This design was run with a modified .lib file in place of the original IHP SG13G2 PDK's. Gate delays, capacitances and power were changed (see the excerpt below), so these are not the results of the original IHP SG13G2. The PDK's .lef, .gds and wire RC files are unchanged.

`src/rtl/crc16_frame_sched.sv`:
```
// crc16_frame_sched: round-robin frame scheduler sharing one 8-bit-parallel CRC-16 engine.
// Define CRC16_FRAME_SCHED_TIMEOUT_EN to abort stalled frames (res_err_o) after TIMEOUT idle cycles.
module crc16_frame_sched #(
  parameter int NUM_REQ = 4,
  parameter int ENG_LAT = 2,
  parameter int TIMEOUT = 255,
  localparam int IDW = (NUM_REQ > 1) ? $clog2(NUM_REQ) : 1
) (
  input  logic                 clk,
  input  logic                 rst,
  input  logic [NUM_REQ-1:0]   req_valid_i,
  input  logic [8*NUM_REQ-1:0] req_data_i,
  input  logic [NUM_REQ-1:0]   req_last_i,
  output logic [NUM_REQ-1:0]   req_ready_o,
  output logic                 eng_init_o,
  output logic [7:0]           eng_data_o,
  output logic                 eng_valid_o,
  input  logic [15:0]          eng_crc_i,
  output logic                 res_valid_o,
  output logic [15:0]          res_crc_o,
  output logic [IDW-1:0]       res_id_o,
  input  logic                 res_ready_i,
`ifdef CRC16_FRAME_SCHED_TIMEOUT_EN
  output logic                 res_err_o,
`endif
  output logic                 busy_o
);
  if (NUM_REQ < 2 || NUM_REQ > 8 || ENG_LAT < 1 || ENG_LAT > 15 || TIMEOUT < 1 || TIMEOUT > 255) begin : g_bad_param
    $error("crc16_frame_sched: parameter out of range");
  end
  typedef enum logic [2:0] {IDLE, INIT, STREAM, WAIT, DONE} state_t;
  state_t         state_q, state_d;
  logic [IDW-1:0] gnt_q, gnt_d, rr_q, rr_d, pick, id_q, id_d;
  logic [IDW:0]   sum;
  logic [3:0]     wait_q, wait_d;
  logic           res_valid_q, res_valid_d;
  logic [15:0]    crc_q, crc_d;
  logic           gv, gl;
  logic [7:0]     gd;
`ifdef CRC16_FRAME_SCHED_TIMEOUT_EN
  logic [7:0]     stall_q, stall_d;
  logic           err_q, err_d;
  assign res_err_o = err_q;
`endif
  assign gv          = req_valid_i[gnt_q];
  assign gl          = req_last_i[gnt_q];
  assign gd          = req_data_i[8*gnt_q +: 8];
  assign req_ready_o = (state_q == STREAM) ? NUM_REQ'(1) << gnt_q : '0;
  assign eng_valid_o = (state_q == STREAM) && gv;
  assign eng_data_o  = (state_q == STREAM) ? gd : 8'h00;
  assign eng_init_o  = (state_q == INIT);
  assign busy_o      = (state_q != IDLE);
  assign res_valid_o = res_valid_q;
  assign res_crc_o   = crc_q;
  assign res_id_o    = id_q;
  // descending scan so the entry closest to rr_q wins
  always_comb begin
    pick = '0;
    sum  = '0;
    for (int k = NUM_REQ - 1; k >= 0; k--) begin
      sum = {1'b0, rr_q} + (IDW+1)'(k);
      sum = (sum >= (IDW+1)'(NUM_REQ)) ? sum - (IDW+1)'(NUM_REQ) : sum;
      if (req_valid_i[sum[IDW-1:0]]) pick = sum[IDW-1:0];
    end
  end
  always_comb begin
    state_d     = state_q;
    gnt_d       = gnt_q;
    rr_d        = rr_q;
    wait_d      = wait_q;
    res_valid_d = res_valid_q;
    crc_d       = crc_q;
    id_d        = id_q;
`ifdef CRC16_FRAME_SCHED_TIMEOUT_EN
    stall_d     = stall_q;
    err_d       = err_q;
`endif
    case (state_q)
      IDLE: if (|req_valid_i) begin
        gnt_d   = pick;
        state_d = INIT;
      end
      INIT: begin
        state_d = STREAM;
`ifdef CRC16_FRAME_SCHED_TIMEOUT_EN
        stall_d = '0;
`endif
      end
      STREAM: begin
`ifdef CRC16_FRAME_SCHED_TIMEOUT_EN
        stall_d = gv ? 8'd0 : stall_q + 8'd1;
        if (!gv && stall_q == 8'(TIMEOUT - 1)) begin
          crc_d       = '0;
          id_d        = gnt_q;
          res_valid_d = 1'b1;
          err_d       = 1'b1;
          state_d     = DONE;
        end
`endif
        if (gv && gl) begin
          wait_d  = 4'(ENG_LAT);
          state_d = WAIT;
        end
      end
      WAIT: begin
        wait_d = wait_q - 4'd1;
        if (wait_q == 4'd1) begin
          crc_d       = eng_crc_i;
          id_d        = gnt_q;
          res_valid_d = 1'b1;
          state_d     = DONE;
`ifdef CRC16_FRAME_SCHED_TIMEOUT_EN
          err_d       = 1'b0;
`endif
        end
      end
      DONE: if (res_ready_i) begin
        res_valid_d = 1'b0;
        rr_d        = (gnt_q == IDW'(NUM_REQ - 1)) ? '0 : gnt_q + 1'b1;
        state_d     = IDLE;
      end
      default: state_d = IDLE;
    endcase
  end
  always_ff @(posedge clk) begin
    if (rst) begin
      state_q     <= IDLE;
      gnt_q       <= '0;
      rr_q        <= '0;
      wait_q      <= '0;
      res_valid_q <= 1'b0;
      crc_q       <= '0;
      id_q        <= '0;
`ifdef CRC16_FRAME_SCHED_TIMEOUT_EN
      stall_q     <= '0;
      err_q       <= 1'b0;
`endif
    end else begin
      state_q     <= state_d;
      gnt_q       <= gnt_d;
      rr_q        <= rr_d;
      wait_q      <= wait_d;
      res_valid_q <= res_valid_d;
      crc_q       <= crc_d;
      id_q        <= id_d;
`ifdef CRC16_FRAME_SCHED_TIMEOUT_EN
      stall_q     <= stall_d;
      err_q       <= err_d;
`endif
    end
  end
endmodule

```
`config.mk`:
```
export PLATFORM = ihp-sg13g2
export DESIGN_NAME = crc16_frame_sched
export DESIGN_NICKNAME = d
export VERILOG_FILES = /design/src/rtl/crc16_frame_sched.sv
export SDC_FILE = /design/constraint.sdc
export NUM_CORES = 1
export LEC_CHECK = 0
export BUFFER_PORTS_ARGS = -buffer_cell sg13g2_buf_2
export CAP_MARGIN = 20
export CELL_PAD_IN_SITES_DETAIL_PLACEMENT = 2
export CELL_PAD_IN_SITES_GLOBAL_PLACEMENT = 2
export CORE_MARGIN = 18
export CORE_UTILIZATION = 23
export CTS_CLUSTER_DIAMETER = 80
export DETAILED_ROUTE_END_ITERATION = 8
export HOLD_SLACK_MARGIN = 0.15
export LIB_FILES = /design/modified/sg13g2_stdcell_typ_1p20V_25C.lib
export PLACE_DENSITY = 0.65
export SLEW_MARGIN = 20
export SYNTH_ARGS = -nofsm -noshare
export SYNTH_HDL_FRONTEND = slang
export SYNTH_SLANG_ARGS = --single-unit
```
`constraint.sdc`:
```
create_clock -name clk -period 0.95 [get_ports clk]
set_input_delay 0.1425 -clock clk [delete_from_list [all_inputs] [get_ports clk]]
set_output_delay 0.1425 -clock clk [all_outputs]
set_load 0.02 [all_outputs]
```
`ihp-sg13g2_excerpts/config.mk`:
```
# Some lines of ihp-sg13g2/config.mk
# A value set with ?= is a default, which the design's own settings replace.
export DONT_USE_CELLS += \
sg13g2_lgcp_1 \
sg13g2_sighold \
sg13g2_slgcp_1 \
sg13g2_dfrbp_2
export IO_PLACER_V ?= Metal2
export IO_PLACER_H ?= Metal3
export MIN_ROUTING_LAYER    ?= Metal2
export MAX_ROUTING_LAYER    ?= Metal5
```
`ihp-sg13g2_excerpts/tech.lef`:
```
# Some lines of ihp-sg13g2/lef/sg13g2_tech.lef
LAYER Metal1
  TYPE ROUTING ;
  DIRECTION HORIZONTAL ;
  PITCH 0.42 ;
  WIDTH 0.16 ;
END Metal1
LAYER Metal2
  TYPE ROUTING ;
  DIRECTION VERTICAL ;
  PITCH 0.48 ;
  WIDTH 0.20 ;
END Metal2
LAYER Metal3
  TYPE ROUTING ;
  DIRECTION HORIZONTAL ;
  PITCH 0.42 ;
  WIDTH 0.20 ;
END Metal3
LAYER Metal4
  TYPE ROUTING ;
  DIRECTION VERTICAL ;
  PITCH 0.48 ;
  WIDTH 0.20 ;
END Metal4
LAYER Metal5
  TYPE ROUTING ;
  DIRECTION HORIZONTAL ;
  PITCH 0.42 ;
  WIDTH 0.20 ;
END Metal5
# Some lines of ihp-sg13g2/lef/sg13g2_stdcell.lef
SITE CoreSite
  CLASS CORE ;
  SIZE 0.48 BY 3.78 ;
END CoreSite
```
`ihp-sg13g2_excerpts/setRC.tcl`:
```
# Some lines of ihp-sg13g2/setRC.tcl
# Resistance in kohm and capacitance in pF, per um of wire. Final timing uses extracted values instead.
set_layer_rc -layer Metal2 -resistance 2.53519E-03 -capacitance 1.69121E-04
set_layer_rc -layer Metal3 -resistance 1.54329E-03 -capacitance 1.82832E-04
set_layer_rc -layer Metal4 -resistance 6.31424E-04 -capacitance 1.66454E-04
set_layer_rc -layer Metal5 -resistance 6.84051E-04 -capacitance 8.57431E-05
set_wire_rc -signal -resistance 2.07259E-03 -capacitance 1.73072E-04
set_wire_rc -clock -resistance 2.48603E-03 -capacitance 1.44812E-04
```
`ihp-sg13g2_excerpts/modified/cells.lib`:
```
/* Modified .lib (not the original IHP SG13G2 values) */
/* Excerpt of the modified library that the flow read. Cells: for some kinds of gate, the type with
   the most instances after synthesis of the first run. It also covers part of the worst setup path
   after layout of the first run. Delay tables are given for some arcs of that path, cut to the rows
   and columns near its slews and loads. Where several tables fit an arc's edges, the slowest sets
   its delay; tables that set no delay on this path are left out. Further tables are examples, with
   their first few index points only. Other cells, attributes and tables are omitted. */
/* /design/modified/sg13g2_stdcell_typ_1p20V_25C.lib (modified) */
library (sg13g2_stdcell_typ_1p20V_25C) {
  delay_model : table_lookup;
  capacitive_load_unit (1,pf);
  leakage_power_unit : "1pW";
  time_unit : "1ns";
  voltage_unit : "1V";
  input_threshold_pct_fall : 50;
  input_threshold_pct_rise : 50;
  nom_voltage : 1.2;
  output_threshold_pct_fall : 50;
  output_threshold_pct_rise : 50;
  slew_lower_threshold_pct_fall : 20;
  slew_lower_threshold_pct_rise : 20;
  slew_upper_threshold_pct_fall : 80;
  slew_upper_threshold_pct_rise : 80;
  power_lut_template (POWER_7x7ds1) {
    variable_1 : input_transition_time;
    variable_2 : total_output_net_capacitance;
  }
  lu_table_template (TIMING_DELAY_7x7ds1) {
    variable_1 : input_net_transition;
    variable_2 : total_output_net_capacitance;
  }
  power_lut_template (passive_POWER_7x1ds1) {
    variable_1 : input_transition_time;
  }
  cell (sg13g2_a21oi_1) {
    area : 9.072;
    cell_leakage_power : 246.126;
    pin (Y) {
      direction : "output";
      function : "!((A1*A2)+B1)";
      max_capacitance : 0.3;
      timing () {
        related_pin : "A1";
        timing_sense : negative_unate;
        timing_type : combinational;
        cell_rise (TIMING_DELAY_7x7ds1) {
          index_1 ("0.0186, 0.0966, 0.174");
          index_2 ("0.001, 0.0234");
          values ( \
            "0.0469102, 0.178703", \
            "0.0726478, 0.211162", \
            "0.0867366, 0.238452" \
          );
        }
      }
    }
    pin (A1) {
      direction : "input";
      capacitance : 0.00280295;
    }
    pin (A2) {
      direction : "input";
      capacitance : 0.00283603;
    }
    pin (B1) {
      direction : "input";
      capacitance : 0.00267681;
    }
  }
  cell (sg13g2_and2_1) {
    area : 9.072;
    cell_leakage_power : 353.658;
    pin (X) {
      direction : "output";
      function : "(A*B)";
      max_capacitance : 0.3;
      timing () {
        related_pin : "B";
        timing_sense : positive_unate;
        timing_type : combinational;
        cell_fall (TIMING_DELAY_7x7ds1) {
          index_1 ("0.0186, 0.0966, 0.174");
          index_2 ("0.001, 0.0234, 0.039");
          values ( \
            "0.0344091, 0.0660604, 0.0856901", \
            "0.0545249, 0.0868095, 0.10652", \
            "0.0676827, 0.100722, 0.1205" \
          );
        }
      }
    }
    pin (A) {
      direction : "input";
      capacitance : 0.00261884;
    }
    pin (B) {
      direction : "input";
      capacitance : 0.0026122;
    }
  }
  cell (sg13g2_buf_1) {
    area : 7.2576;
    cell_leakage_power : 261.451;
    pin (X) {
      direction : "output";
      function : "A";
      max_capacitance : 0.3;
    }
    pin (A) {
      direction : "input";
      capacitance : 0.00212759;
    }
  }
  cell (sg13g2_buf_2) {
    area : 9.072;
    pin (X) {
      direction : "output";
      function : "A";
      max_capacitance : 0.6;
      timing () {
        related_pin : "A";
        timing_sense : positive_unate;
        timing_type : combinational;
        cell_fall (TIMING_DELAY_7x7ds1) {
          index_1 ("0.0186, 0.0966, 0.174");
          index_2 ("0.001, 0.0468");
          values ( \
            "0.0482277, 0.0968287", \
            "0.0768897, 0.126518", \
            "0.0957338, 0.146867" \
          );
        }
      }
    }
    pin (A) {
      direction : "input";
      capacitance : 0.0024621;
    }
  }
  cell (sg13g2_dfrbpq_1) {
    area : 48.9888;
    cell_leakage_power : 1128.24;
    pin (Q) {
      direction : "output";
      function : "IQ";
      max_capacitance : 0.3;
      timing () {
        related_pin : "CLK";
        timing_sense : non_unate;
        timing_type : rising_edge;
        cell_rise (TIMING_DELAY_7x7ds1) {
          index_1 ("0.0186, 0.0966");
          index_2 ("0.039, 0.0648");
          values ( \
            "0.164221, 0.20878", \
            "0.187943, 0.232281" \
          );
        }
      }
    }
    pin (CLK) {
      direction : "input";
      capacitance : 0.00227114;
      internal_power () {
        rise_power (passive_POWER_7x1ds1) {
          index_1 ("0.0186, 0.0966");
          values ( \
            "0.00916884, 0.00884821" \
          );
        }
      }
    }
    pin (D) {
      direction : "input";
      capacitance : 0.00116409;
    }
    pin (RESET_B) {
      direction : "input";
      capacitance : 0.00417106;
    }
    ff (IQ,IQN) {
      clear : "RESET_B'";
      clocked_on : "CLK";
      next_state : "D";
    }
  }
  cell (sg13g2_inv_1) {
    area : 5.4432;
    cell_leakage_power : 92.6147;
    pin (Y) {
      direction : "output";
      function : "!(A)";
      max_capacitance : 0.3;
      timing () {
        related_pin : "A";
        timing_sense : negative_unate;
        timing_type : combinational;
        cell_rise (TIMING_DELAY_7x7ds1) {
          index_1 ("0.0186, 0.0966, 0.174");
          index_2 ("0.001, 0.0234");
          values ( \
            "0.0125445, 0.0517871", \
            "0.0242984, 0.0777012", \
            "0.0301702, 0.0982283" \
          );
        }
      }
    }
    pin (A) {
      direction : "input";
      capacitance : 0.0028101;
    }
  }
  cell (sg13g2_mux4_1) {
    area : 38.1024;
    cell_leakage_power : 711.412;
    pin (X) {
      direction : "output";
      function : "(A0*(!S0*!S1))+(A1*(S0*!S1))+(A2*(!S0*S1))+(A3*(S0*S1))";
      max_capacitance : 0.3;
      timing () {
        related_pin : "S0";
        timing_sense : negative_unate;
        timing_type : combinational;
        when : "(A2 * !A3 * S1)";
        cell_fall (TIMING_DELAY_7x7ds1) {
          index_1 ("0.0966, 0.174");
          index_2 ("0.001, 0.0234, 0.039");
          values ( \
            "0.208641, 0.280556, 0.316453", \
            "0.23112, 0.302956, 0.338463" \
          );
        }
      }
      internal_power () {
        related_pin : "S1";
        rise_power (POWER_7x7ds1) {
          index_1 ("0.0186, 0.0966");
          index_2 ("0.001, 0.0234, 0.039");
          values ( \
            "0.00929559, 0.00966959, 0.00972671", \
            "0.00966234, 0.0101153, 0.0101451" \
          );
        }
      }
    }
    pin (A0) {
      direction : "input";
      capacitance : 0.00230939;
    }
    pin (A1) {
      direction : "input";
      capacitance : 0.00229058;
    }
    pin (A2) {
      direction : "input";
      capacitance : 0.00230827;
    }
    pin (A3) {
      direction : "input";
      capacitance : 0.00235953;
    }
    pin (S0) {
      direction : "input";
      capacitance : 0.00684649;
    }
    pin (S1) {
      direction : "input";
      capacitance : 0.00416498;
    }
  }
  cell (sg13g2_nand2_1) {
    area : 7.2576;
    cell_leakage_power : 103.994;
    pin (Y) {
      direction : "output";
      function : "!(A*B)";
      max_capacitance : 0.3;
      timing () {
        related_pin : "A";
        timing_sense : negative_unate;
        timing_type : combinational;
        cell_rise (TIMING_DELAY_7x7ds1) {
          index_1 ("0.0186, 0.0966");
          index_2 ("0.001, 0.0234");
          values ( \
            "0.0127221, 0.0486418", \
            "0.0244751, 0.0725273" \
          );
        }
      }
      internal_power () {
        related_pin : "B";
        rise_power (POWER_7x7ds1) {
          index_1 ("0.0186, 0.0966, 0.174");
          index_2 ("0.001, 0.0234, 0.039");
          values ( \
            "0.00201406, 0.00216639, 0.00214091", \
            "0.00185655, 0.00202584, 0.0020312", \
            "0.00197667, 0.00196217, 0.00200048" \
          );
        }
      }
    }
    pin (A) {
      direction : "input";
      capacitance : 0.00225103;
    }
    pin (B) {
      direction : "input";
      capacitance : 0.00232293;
    }
  }
  cell (sg13g2_nor2_1) {
    area : 7.2576;
    cell_leakage_power : 209.796;
    pin (Y) {
      direction : "output";
      function : "!(A+B)";
      max_capacitance : 0.3;
      timing () {
        related_pin : "A";
        timing_sense : negative_unate;
        timing_type : combinational;
        cell_rise (TIMING_DELAY_7x7ds1) {
          index_1 ("0.0186, 0.0966");
          index_2 ("0.001, 0.0234");
          values ( \
            "0.0255882, 0.105479", \
            "0.0400225, 0.124464" \
          );
        }
      }
    }
    pin (A) {
      direction : "input";
      capacitance : 0.00252376;
    }
    pin (B) {
      direction : "input";
      capacitance : 0.00242282;
    }
  }
  cell (sg13g2_o21ai_1) {
    area : 9.072;
    cell_leakage_power : 262.145;
    pin (Y) {
      direction : "output";
      function : "!((A1+A2)*B1)";
      max_capacitance : 0.3;
      timing () {
        related_pin : "A1";
        timing_sense : negative_unate;
        timing_type : combinational;
        cell_rise (TIMING_DELAY_7x7ds1) {
          index_1 ("0.0186, 0.0966");
          index_2 ("0.001, 0.0234");
          values ( \
            "0.0528048, 0.176665", \
            "0.0753252, 0.202265" \
          );
        }
      }
    }
    pin (A1) {
      direction : "input";
      capacitance : 0.0032704;
    }
    pin (A2) {
      direction : "input";
      capacitance : 0.00324038;
    }
    pin (B1) {
      direction : "input";
      capacitance : 0.00311334;
    }
  }
  cell (sg13g2_or3_1) {
    area : 12.7008;
    cell_leakage_power : 182.885;
    pin (X) {
      direction : "output";
      function : "(A+B+C)";
      max_capacitance : 0.3;
      timing () {
        related_pin : "A";
        timing_sense : positive_unate;
        timing_type : combinational;
        cell_rise (TIMING_DELAY_7x7ds1) {
          index_1 ("0.0186, 0.0966");
          index_2 ("0.001, 0.0234, 0.039");
          values ( \
            "0.050354, 0.103114, 0.137207", \
            "0.0822448, 0.135312, 0.169375" \
          );
        }
      }
    }
    pin (A) {
      direction : "input";
      capacitance : 0.00210133;
    }
    pin (B) {
      direction : "input";
      capacitance : 0.00204738;
    }
    pin (C) {
      direction : "input";
      capacitance : 0.00194649;
    }
  }
  cell (sg13g2_tiehi) {
    area : 7.2576;
    cell_leakage_power : 106.842;
    pin (L_HI) {
      direction : "output";
      function : "1";
    }
  }
  cell (sg13g2_xnor2_1) {
    area : 14.5152;
    cell_leakage_power : 348.633;
    pin (Y) {
      direction : "output";
      function : "!(A^B)";
      max_capacitance : 0.3;
      timing () {
        related_pin : "A";
        timing_sense : non_unate;
        timing_type : combinational;
        cell_rise (TIMING_DELAY_7x7ds1) {
          index_1 ("0.0186, 0.0966, 0.174");
          index_2 ("0.001, 0.0234, 0.039");
          values ( \
            "0.042429, 0.145404, 0.215551", \
            "0.0639115, 0.170495, 0.240926", \
            "0.0772568, 0.192166, 0.263206" \
          );
        }
      }
    }
    pin (A) {
      direction : "input";
      capacitance : 0.00483474;
    }
    pin (B) {
      direction : "input";
      capacitance : 0.00437595;
    }
  }
}
```
Results with the modified .lib:
### Yosys cells after proc, flatten, opt, wreduce, memory -nomap -nowiden

Index checks and enable logic that the tools add are counted.
Widths: inputs -> output; s select.

| storage, ports and cells | value |
|---|---|
| RAM bits | 0 |
| latch bits | 0 |
| memories kept | 0 |
| logic and storage cells | 83 |
| input bits | 59 |
| bits in read-only memories | 0 |
| output and inout port bits | 34 |
| flip-flop bits (word level) | 30 |

| cells by class | value |
|---|---|
| order comparisons | 9 |
| equality and inequality tests | 10 |
| reductions and logical operators | 13 |
| divide/modulo/power cells | 0 |
| $add $sub $neg | 9 |
| shift-type cells | 2 |
| bitwise gates (word level) | 0 |
| muxes and demuxes | 33 |
| multipliers | 0 |

Operators with widths:

| operator | number |
|---|---|
| $shiftx 32x6->8 | 1 |
| $mux 2 | 9 |
| $lt 2x3->1 const B | 5 |
| $pmux 3 s5 | 1 |
| $bmux 1 s2 | 6 |
| $mux 3 | 4 |
| $ge 3x3->1 const B | 3 |
| $mux 1 | 8 |
| $mux 4 | 2 |
| $mux 8 | 1 |
| $pmux 4 s2 | 1 |
| $reduce_and 2->1 | 4 |
| $sub 2x1->2 const B | 4 |
| $add 2x2->3 const B | 2 |
| $eq 3x2->1 const B | 2 |
| $ne 2x2->1 const B | 3 |
| $eq 4x1->1 const B | 1 |
| $reduce_and 4->1 | 1 |
| $reduce_bool 2->1 | 2 |
| $reduce_or 4->1 | 1 |
| $shl 1x2->4 const A | 1 |
| $sub 4x1->4 const B | 1 |
| $add 2x1->3 const B | 1 |
| $eq 3x1->1 const B | 1 |
| 10 further kinds | 11 |

### Longest topological paths before layout

Gate-level depths: netlist of the first run.

| logic depth | value |
|---|---|
| word-level depth | 9 |
| mapped depth | 7 |

### Worst setup path after synthesis of the first run

No wires, ideal clock.

| path | value |
|---|---|
| path kind | register -> output |
| start point | register gnt_q[0] |
| end point | output port eng_data_o[4] |
| cell stages (with the launch flop) | 5 |
| arrival time | 0.592 ns |
| path buffers | 2 |
| required time | 0.808 ns |
| path slack | 0.216 ns |
| cell sequence | dfrbpq_1 > buf_2 > buf_2 > mux4_1 > and2_1 |

| between the ends | value |
|---|---|
| word-level cells in the longest chain between the ends | 2 |

Ends and longest elaborated chain:

| element | RTL line | text |
|---|---|---|
| from (decl) | 33 | `logic [IDW-1:0] gnt_q, gnt_d, rr_q, rr_d, pick, id_q, id_d;` |
| from (signal assigned) | 140 | `gnt_q <= gnt_d;` |
| $shiftx 32x6->8 | 47 | `assign gd = req_data_i[8*gnt_q +: 8];` |
| $mux 8 | 50 | `assign eng_data_o = (state_q == STREAM) ? gd : 8'h00;` |
| to (decl) | 16 | `output logic [7:0] eng_data_o,` |

No other way between the ends.

### Final worst setup path of the first run

| path | value |
|---|---|
| start point | register gnt_q[1] |
| end point | output port eng_valid_o |

| between the ends | value |
|---|---|
| word-level cells in the longest chain between the ends | 3 |

Ends and longest elaborated chain:

| element | RTL line | text |
|---|---|---|
| $bmux 1 s2 | 45 | `assign gv = req_valid_i[gnt_q];` |
| $mux 1 (not written as such) | 45 |  |
| $logic_and 1x1->1 | 49 | `assign eng_valid_o = (state_q == STREAM) && gv;` |
| to (decl) | 17 | `output logic eng_valid_o,` |

No other way between the ends. The select of a mux whose other input is x is not followed.

### Cells and area after synthesis of the first run, for the excerpt's cell types

Cells by type:

| cell type | number | area of all instances (um^2) |
|---|---|---|
| nand2_1 | 45 | 326.6 |
| dfrbpq_1 | 30 | 1469.7 |
| a21oi_1 | 27 | 244.9 |
| nor2_1 | 14 | 101.6 |
| inv_1 | 11 | 59.9 |
| mux4_1 | 10 | 381.0 |
| and2_1 | 10 | 90.7 |
| o21ai_1 | 8 | 72.6 |
| buf_1 | 6 | 43.5 |
| buf_2 | 3 | 27.2 |
| or3_1 | 2 | 25.4 |
| xnor2_1 | 1 | 14.5 |
| tiehi | 1 | 7.3 |
| other types (18) | 35 | 444.5 |
| all cells | 203 | 3309.4 |

### Cell delays on the worst setup path of the routed design of the first run

Extracted parasitics: loads include the wires, and delays are computed at the effective capacitance, not at the whole load.

| launch | value |
|---|---|
| path kind | register -> output |
| launch clock arrival | 0.1610 ns |

Arc by arc:

| cell type | arc | edge in and out | wire delay to the input (ns) | input transition (ns) | load capacitance (pF) | cell delay (ns) |
|---|---|---|---|---|---|---|
| dfrbpq_1 | CLK -> Q | rise -> rise | 0.0000 | 0.0270 | 0.0475 | 0.1811 |
| mux4_1 | S0 -> X | rise -> fall | 0.0003 | 0.1222 | 0.0123 | 0.2523 |
| and2_1 | B -> X | fall -> fall | 0.0003 | 0.0594 | 0.0076 | 0.0544 |
| buf_2 | A -> X | fall -> fall | 0.0001 | 0.0192 | 0.0244 | 0.0730 |

| at the end point | value |
|---|---|
| arrival time | 0.7230 ns |
| required time | 0.8075 ns |
| path slack | 0.0845 ns |

Results with the modified .lib:
==> results of run 1 <==
layout by cell type (no fill, tap or decap), drive strengths merged:
cell and n:
xor2 1, nand2b 2, nand3 2, a21o 2, nor2 14, mux4 10
o21ai 8, or3 2, nand2 45, a21oi 28, nand4 1, nor4 3
dlygate4sd3 18, buf 119, tiehi 30, a22oi 2, nor3 7, xnor2 1
or2 1, and2 11, and3 1, nor2b 3, a221oi 2, dfrbpq 30
inv 11, or4 1
power breakdown:
part	switching, uW	internal [uW]
Clock	277	340
Sequential	37.7	1480
Combinational	265	308
Total	580	2120
through the flow:
stage               std cells  instance area, sq um  utilization  hold slack, ns  total power, uW
finish                    355                  4757       0.3397          0.1833             2703
global route              355                  4757       0.3397          0.1755             2867
CTS                       355                  4754       0.3394          0.1736             2744
detailed placement        326                  4311       0.3078          0.1876             2062
global placement          326                  4311       0.3078          0.1823             2053
floorplan                 232                  3520            -          0.1847             1889
routing by layer:
metal | track usage | share of wire | routed length [um] | up-vias
Metal5 | 0 | 0 | 0 | -
Metal3 | 0.07626 | 0.39 | 3621 | 4
Metal4 | 0 | 0.0052 | 48 | 0
Metal1 | - | - | - | 1000
Metal2 | 0.1473 | 0.60 | 5606 | 782
critical path: stages (launching register included):
cell      delay [ns]
dfrbpq_1        0.18
mux4_1          0.25
and2_1          0.05
buf_2           0.07
state kept, by name, indices dropped and copies added (netlist names):
name         count
rr_q             2
res_crc_o       16
res_valid_o      1
gnt_q            2
state_q          3
wait_q           4
res_id_o         2
area by class of cell:
cell class / instances / area [sq um]
Sequential cell: 30 / 1470
Multi-Input combinational cell: 147 / 1593
Tie cell: 30 / 217.7
Fill cell: 1019 / 9248
Timing Repair Buffer: 126 / 1268
Clock buffer: 11 / 148.8
Inverter: 11 / 59.88
worst paths after layout:
kind / startpoint / to / cells after the start
max: gnt_q[1] / eng_valid_o / 3
min reg2reg: res_crc_o[7] / res_crc_o[7] / 2
max reg2reg: gnt_q[1] / wait_q[3] / 5
min: req_valid_i[3] / gnt_q[1] / 5
cells by family after synthesis:
group / count (synthesis) / synth area share
buffers and inverters: 25 / 0.07237
muxes: 10 / 0.1151
AOI/OAI and AO/OA: 42 / 0.1233
xor gates and xnor gates: 2 / 0.008772
and+or+nand+nor: 93 / 0.2341
other: 1 / 0.002193
DFF: 30 / 0.4441
timing repair:
action,in CTS,in global routing
endpoints found under the hold margin,20,0
gates resized for setup,0,2
setup endpoints to repair,0,6
setup buffers,0,0
hold buffers,18,0
==> run_results.csv, run 1 <==
group,metric,value,unit
die,die_h,156.0,um
placement,post-place-ws,0.1114,ns
synth,synth_top_area_frac,0.4441,
sta,rsz0062_at_grt,"false",
layout,antenna_cells,0,
power,powerDensity,568.3,nW/um^2
route,drt_iter0_drc,42,
sta,period_needed,0.8655,ns
sta,maxSlewHeadroom,0.9448,
synth,ys_seq_area_frac,0.4441,
layout,fin_nets,414,
sta,slew_viol_final,0,
placement,port_buffers,92,
die,taps,0,
synth,yosys.area.top_type,"dfrbpq_1",
route,vias,1786,
flow_run,cap_violations,0,
synth,synth_area,3309,sq um
die,fp.dieW,156.0,um
synth,synth.distinct_cells,31,
clock_network,cts_buffers,9,
synth,synth_area_leaders,"dfrbpq_1 (44%), mux4_1 (12%), nand2_1 (9.9%)",
global_routing,grt_max_degree,9,
synth,synth.avg_cell_area,16.30,sq um
route,wire_per_inst,26.13,um
route,route.antenna.remaining_nets,0,
sta,setup_tns,0,ns
global_routing,antenna_found_initial,0,
sta,fanout_violations,0,
synth,yosysMostFrequentCell,"nand2_1",
sta,finClkSkew,0.002604,ns
die,start_util,0.2363,
sta,worstMarginPinSlew,0.1383,ns
layout,drive_gt1_frac,0.3155,
clock_network,cts.sinks,30,
clock_network,clk_latency,0.16,ns
clock_network,cts_tree,"done",
power,leakage,1.105,uW
sta,min_period_over_period,0.9110,
route,wirelength,9276,um
placement,dp_hpwl,7521,um
setup_path,r2r_slack,0.17,ns
global_routing,track_usage,0.05379,
hold_path,hold_class,"primary input to flip-flop",
placement,gp_congestion,0.4863,
global_routing,grt_pass1_vias,2038,
route,drc_errors,0,
power,peakVddDrop,6.799,mV
clock_network,cts_max_path_buffers,2,
die,dieArea,24320,sq um
global_routing,grt_pass1_wl,14420,um
outcome,status,"finished, final reports clean",
sta,layout_setup_ws,0.08451,ns
clock_network,h-tree-depth,3,
route,vias_per_cell,5.031,
setup_path,critPathMaxFanout,7,
route,dr.pass1.iters,4,
setup_path,cp.arrival,0.72,ns
synth,synth_common_cells,"nand2_1 (45), dfrbpq_1 (30), a21oi_1 (27)",
die,core,14010,sq um
die,io_pins,93,
sta,max_freq,1155,MHz
sta,setup-violations-final,0,
setup_path,crit_type,"flip-flop to primary output",
synth,synth_seq_cells,30,
setup_path,crit_required,0.81,ns
die,rows,31,
clock_network,root_buffer,"buf_4",
synth,synthCells,203,
synth,ys.flop_type,"dfrbpq_1",
global_routing,overflow,0,
clock_network,clk_pin_slew,0.03,ns
synth,yosys_warnings,1,
sta,hold_viol,0,
layout,area_delta_synth_final,43.75,%
setup_path,endpoint_kind,"primary output",
setup_path,critPathLaunchType,"flip-flop",
(Power assumes the default switching activity.)
==> inputs of run 2 (changes only) <==
--- a/config.mk
+++ b/config.mk
@@ -9,6 +9,7 @@
 export CAP_MARGIN = 20
 export CELL_PAD_IN_SITES_DETAIL_PLACEMENT = 2
 export CELL_PAD_IN_SITES_GLOBAL_PLACEMENT = 2
+export CORE_ASPECT_RATIO = 0.7
 export CORE_MARGIN = 18
 export CORE_UTILIZATION = 23
 export CTS_CLUSTER_DIAMETER = 80
Results with the modified .lib:
==> run 2 against run 1 <==
Clock skew shrank 0.0010 ns; sequential cell count is the same; die area grew 0.56%; clock-buffer cell count is the same; clock power grew 61%; cell count grew 0.56%; cell area grew 1.8%; sequential share of layout area shrank 0.54 points; critical path type unchanged; critical endpoint is now req_ready_o[2]; largest power group unchanged.
==> run_results.csv, run 2 (synthesized netlist as in run 1, its figures left out) <==
group,metric,value,unit
sta,min_period_over_period,0.9142,
power,peakVddDrop,8.325,mV
clock_network,postCtsSetupBuffers,0,
layout,final_cell_mix,"buf_2 (98), nand2_1 (45), dfrbpq_1 (30), tiehi (30), a21oi_1 (27)",
setup_path,cpMostUsedCell,"buf_2",
sta,holdWs,0.1658,ns
route,route.antenna.remaining_nets,0,
sta,layout_setup_ws,0.08154,ns
layout,fin_nets,416,
route,vias_per_cell,5.050,
placement,post-place-ws,0.1044,ns
setup_path,crit_chain,"buf_2 -> buf_1 -> inv_1 -> nor3_1 -> buf_2",
layout,multi_input_area,1600,sq um
setup_path,critPathSlowestCell,"dfrbpq_1",
route,wire_per_inst,26.58,um
setup_path,critPathMaxFanout,8,
sta,rsz0062_at_grt,"false",
power,leakage,1.113,uW
setup_path,crit_required,0.81,ns
power,powerDensity,636.3,nW/um^2
sta,slew_viol_final,0,
setup_path,slowest_delay,0.18,ns
setup_path,r2r_slack,0.16,ns
sta,period_needed,0.8685,ns
die,start_util,0.2354,
layout,fillers,1008,
setup_path,crit_type,"flip-flop to primary output",
route,drt_iter0_drc,62,
layout,antenna_cells,0,
route,drc_errors,0,
route,dr.pass1.iters,4,
clock_network,h-tree-depth,3,
placement,dp_hpwl,7852,um
layout,area_delta_synth_final,46.33,%
clock_network,clk_latency,0.13,ns
sta,hold_viol,0,
power,intPower,2430,uW
route,vias,1803,
layout,register_area,1470,sq um
die,core,14060,sq um
global_routing,grt_pass1_vias,2088,
layout,drive_gt1_frac,0.3165,
power,pwr-share-seq,0.490,
clock_network,cts_max_path_buffers,2,
clock_network,cts.sinks,30,
clock_network,root_buffer,"buf_8",
sta,maxSlewHeadroom,0.9394,
layout,largest_reg_flops,16,
power,p_switching,650.4,uW
global_routing,antenna_found_initial,0,
layout,final_common_cell,"buf_2",
power,comb_power_share,0.188,
setup_path,endpoint_kind,"primary output",
die,die_h,136.4,um
sta,setup_tns,0,ns
clock_network,cts_tree,"done",
global_routing,overflow,0,
global_routing,grt_pass1_wl,14470,um
flow_run,cap_violations,0,
hold_path,hold_class,"primary input to flip-flop",
route,wirelength,9489,um
setup_path,cp.arrival,0.73,ns
sta,finClkSkew,0.001555,ns
global_routing,track_usage,0.05393,
die,rows,26,
sta,max_freq,1151,MHz
global_routing,grt_max_degree,9,
setup_path,critPathLaunchType,"flip-flop",
die,taps,0,
sta,setup-violations-final,0,
clock_network,clk_pin_slew,0.02,ns
sta,worstMarginPinSlew,0.1519,ns
outcome,status,"finished, final reports clean",
placement,gp_congestion,0.4995,
placement,port_buffers,92,
power,swShare,0.2111,
clock_network,cts_buffers,9,
die,dieArea,24460,sq um
die,fp.dieW,179.4,um
sta,fanout_violations,0,
die,io_pins,93,
power,clkPwrFrac,0.322,
==> run 2: final timing paths <==
path / from / end / cells past startpoint
worst min-delay path: res_ready_i / state_q[2] / 4
worst max-delay path: gnt_q[1] / req_ready_o[2] / 5
worst max register to register: gnt_q[1] / wait_q[3] / 5
worst min register to register: res_crc_o[1] / res_crc_o[1] / 2
==> run 2: worst max-delay path: cells and delay by family, from the launching register on <==
family                 cells  cell delay [ns]
and+or+nand+nor            1             0.06
buffers and inverters      4             0.36
DFF                        1             0.18
==> run 2: repair_timing <==
action / 4_1_cts / 5_1_grt
resized for setup: 1 / 2
hold buffers: 17 / 0
endpoints found under the setup margin: 4 / 7
endpoints found under the hold margin: 17 / 0
gates cloned: 0 / 0
==> run 2: power by group through the flow <==
stage               registers (uW)  logic, uW  clock network, uW
floorplan                     1510        382                  0
global placement              1520        540                  0
detailed placement            1520        547                  0
CTS                           1510        587               1030
global route                  1520        650               1090
finish                        1510        580                992
==> run 2: metrics by stage <==
stage	area (sq um)	std cells	power [uW]	util
after floorplan	3520	232	1889	-
after global placement	4320	329	2059	0.3073
after detailed placement	4320	329	2067	0.3073
after CTS	4830	357	3125	0.3436
after global routing	4843	357	3255	0.3445
final	4843	357	3081	0.3445
==> run 2: metal layers <==
| layer | vias up | routed length [um] | share of wire | global-route usage |
|---|---|---|---|---|
| Metal3 | 4 | 4033 | 0.43 | 0.08523 |
| Metal2 | 791 | 5434 | 0.57 | 0.1367 |
| Metal4 | 0 | 21 | 0.0022 | 0 |
| Metal5 | - | 0 | 0 | 0 |
| Metal1 | 1008 | - | - | - |
==> run 2: cell type report <==
class | instances | share of cell area
flip-flops and latches | 30 | 0.3035
multi-input cells | 147 | 0.3305
tie cells | 30 | 0.04496
inverters | 11 | 0.01236
repair buffers | 128 | 0.2611
clock buffers | 11 | 0.04758
==> inputs of run 3 (changes only) <==
--- a/config.mk
+++ b/config.mk
@@ -16,7 +16,9 @@
 export DETAILED_ROUTE_END_ITERATION = 8
 export HOLD_SLACK_MARGIN = 0.15
 export LIB_FILES = /design/modified/sg13g2_stdcell_typ_1p20V_25C.lib
+export MAX_ROUTING_LAYER = Metal4
 export PLACE_DENSITY = 0.65
+export SETUP_SLACK_MARGIN = 0.2
 export SLEW_MARGIN = 20
 export SYNTH_ARGS = -nofsm -noshare
 export SYNTH_HDL_FRONTEND = slang
Results with the modified .lib:
==> run 3 against run 2 <==
Clock-buffer cell count is the same; clock power is essentially flat; combinational power grew 30%; cell area grew 11%; worst hold slack lost 0.0025 ns; sequential cell count is the same; utilization grew 3.6 points; sequential power is essentially flat; die area is the same; critical path depth grew 1; non-clock buffer count grew 16; highest routed layer unchanged; maximum frequency grew 12%.
==> run_results.csv, run 3 (synthesized netlist as in run 1, its figures left out) <==
group,metric,value,unit
die,die_h,136.4,um
setup_path,crit_type,"flip-flop to primary output",
sta,rsz0062_at_grt,"true",
global_routing,overflow,0,
layout,design_area,5354,sq um
route,wirelength,9985,um
flow_run,cap_violations,0,
placement,gp_congestion,0.6189,
setup_path,endpoint_kind,"primary output",
sta,max_freq,1291,MHz
route,wl_metal2,5877,um
route,drt_iter0_drc,68,
die,dieArea,24460,sq um
sta,finClkSkew,0.001310,ns
sta,maxSlewHeadroom,0.9505,
route,dr.pass1.iters,4,
sta,setup-violations-final,0,
power,leakage,1.089,uW
route,route.antenna.remaining_nets,0,
setup_path,crit_required,0.81,ns
sta,hold_viol,0,
route,drc_errors,0,
outcome,status,"finished, final reports clean",
global_routing,grt_pass1_vias,2115,
hold_path,hold_class,"primary input to flip-flop",
placement,place_area,4320,sq um
die,core,14060,sq um
clock_network,cts_buffers,9,
sta,worstMarginPinSlew,0.1240,ns
route,metal4WireLength,15,um
clock_network,cts_max_path_buffers,2,
layout,final_cell_mix,"buf_2 (85), nand2_1 (45), tiehi (30)",
route,metal3_length,4091,um
die,start_util,0.2354,
route,vias,1857,
layout,antenna_cells,0,
route,wire_per_inst,26.77,um
global_routing,track_usage,0.07640,
sta,setup_tns,0,ns
sta,period_needed,0.7749,ns
clock_network,root_buffer,"buf_8",
power,powerDensity,607.8,nW/um^2
clock_network,clk_pin_slew,0.02,ns
global_routing,grt_max_degree,9,
layout,largest_reg_flops,16,
clock_network,cts_tree,"done",
die,fp.dieW,179.4,um
die,taps,0,
route,vias_per_cell,4.979,
placement,dp_hpwl,7852,um
sta,min_period_over_period,0.8157,
placement,port_buffers,92,
sta,slew_viol_final,0,
global_routing,grt_pass1_wl,14720,um
sta,fanout_violations,0,
layout,final_common_cell,"buf_2",
clock_network,clk_latency,0.13,ns
layout,fin_nets,432,
clock_network,cts.sinks,30,
layout,final_core_util,0.3809,
setup_path,critPathMaxFanout,8,
die,rows,26,
global_routing,antenna_found_initial,0,
setup_path,critPathLaunchType,"flip-flop",
clock_network,h-tree-depth,3,
power,peakVddDrop,7.801,mV
setup_path,cp.arrival,0.63,ns
layout,drive_gt1_frac,0.3512,
layout,area_delta_synth_final,61.79,%
die,io_pins,93,
==> run 3: metrics by stage <==
step	worst slack, ns	hold slack, ns	total power, uW	cells
6_report	0.1751	0.1633	3254	373
3_5_place_dp	0.1044	0.1874	2067	329
5_1_grt	0.1254	0.1615	3427	373
2_1_floorplan	0.2157	0.1847	1889	232
4_1_cts	0.1695	0.1568	3216	363
3_3_place_gp	0.1419	0.1840	2059	329
==> run 3: metal layers <==
metal   up-vias  track usage  part of all wire
Metal5        -            -                 0
Metal4        0            0            0.0015
Metal3        3      0.08624              0.41
Metal2      812       0.1399              0.59
Metal1     1042            -                 -
==> run 3: critical path, stage by stage, from the launching register on <==
cell	delay [ns]
dfrbpq_2	0.13
buf_1	0.07
buf_8	0.07
buf_8	0.06
inv_1	0.02
nor3_1	0.06
buf_2	0.09
==> run 3: power by group <==
part | internal, uW | switching (uW) | total [uW]
combinational | 440 | 314 | 754
sequential | 1480 | 31.3 | 1510
clock | 646 | 343 | 989
==> run 3: final timing paths <==
| kind | startpoint | to | slack (ns) | cells past startpoint |
|---|---|---|---|---|
| min reg2reg | res_crc_o[1] | res_crc_o[1] | 0.19 | 2 |
| min | res_ready_i | state_q[2] | 0.16 | 4 |
| max reg2reg | gnt_q[1] | wait_q[0] | 0.20 | 7 |
| max | gnt_q[1] | req_ready_o[2] | 0.18 | 6 |
==> run 3: area by class of cell <==
type,count,area [sq um]
Fill cell,980,8704
Multi-Input combinational cell,147,1637
Clock buffer,11,230.4
Sequential cell,30,1473
Tie cell,30,217.7
Inverter,11,59.88
Timing Repair Buffer,144,1736
==> run 3: timing repair <==
item / 4_1_cts / 5_1_grt
pin swaps: 4 / 16
setup endpoints to repair: 27 / 34
hold endpoints to repair: 17 / 0
setup buffers: 5 / 10
resized for setup: 25 / 22
hold buffers: 18 / 0
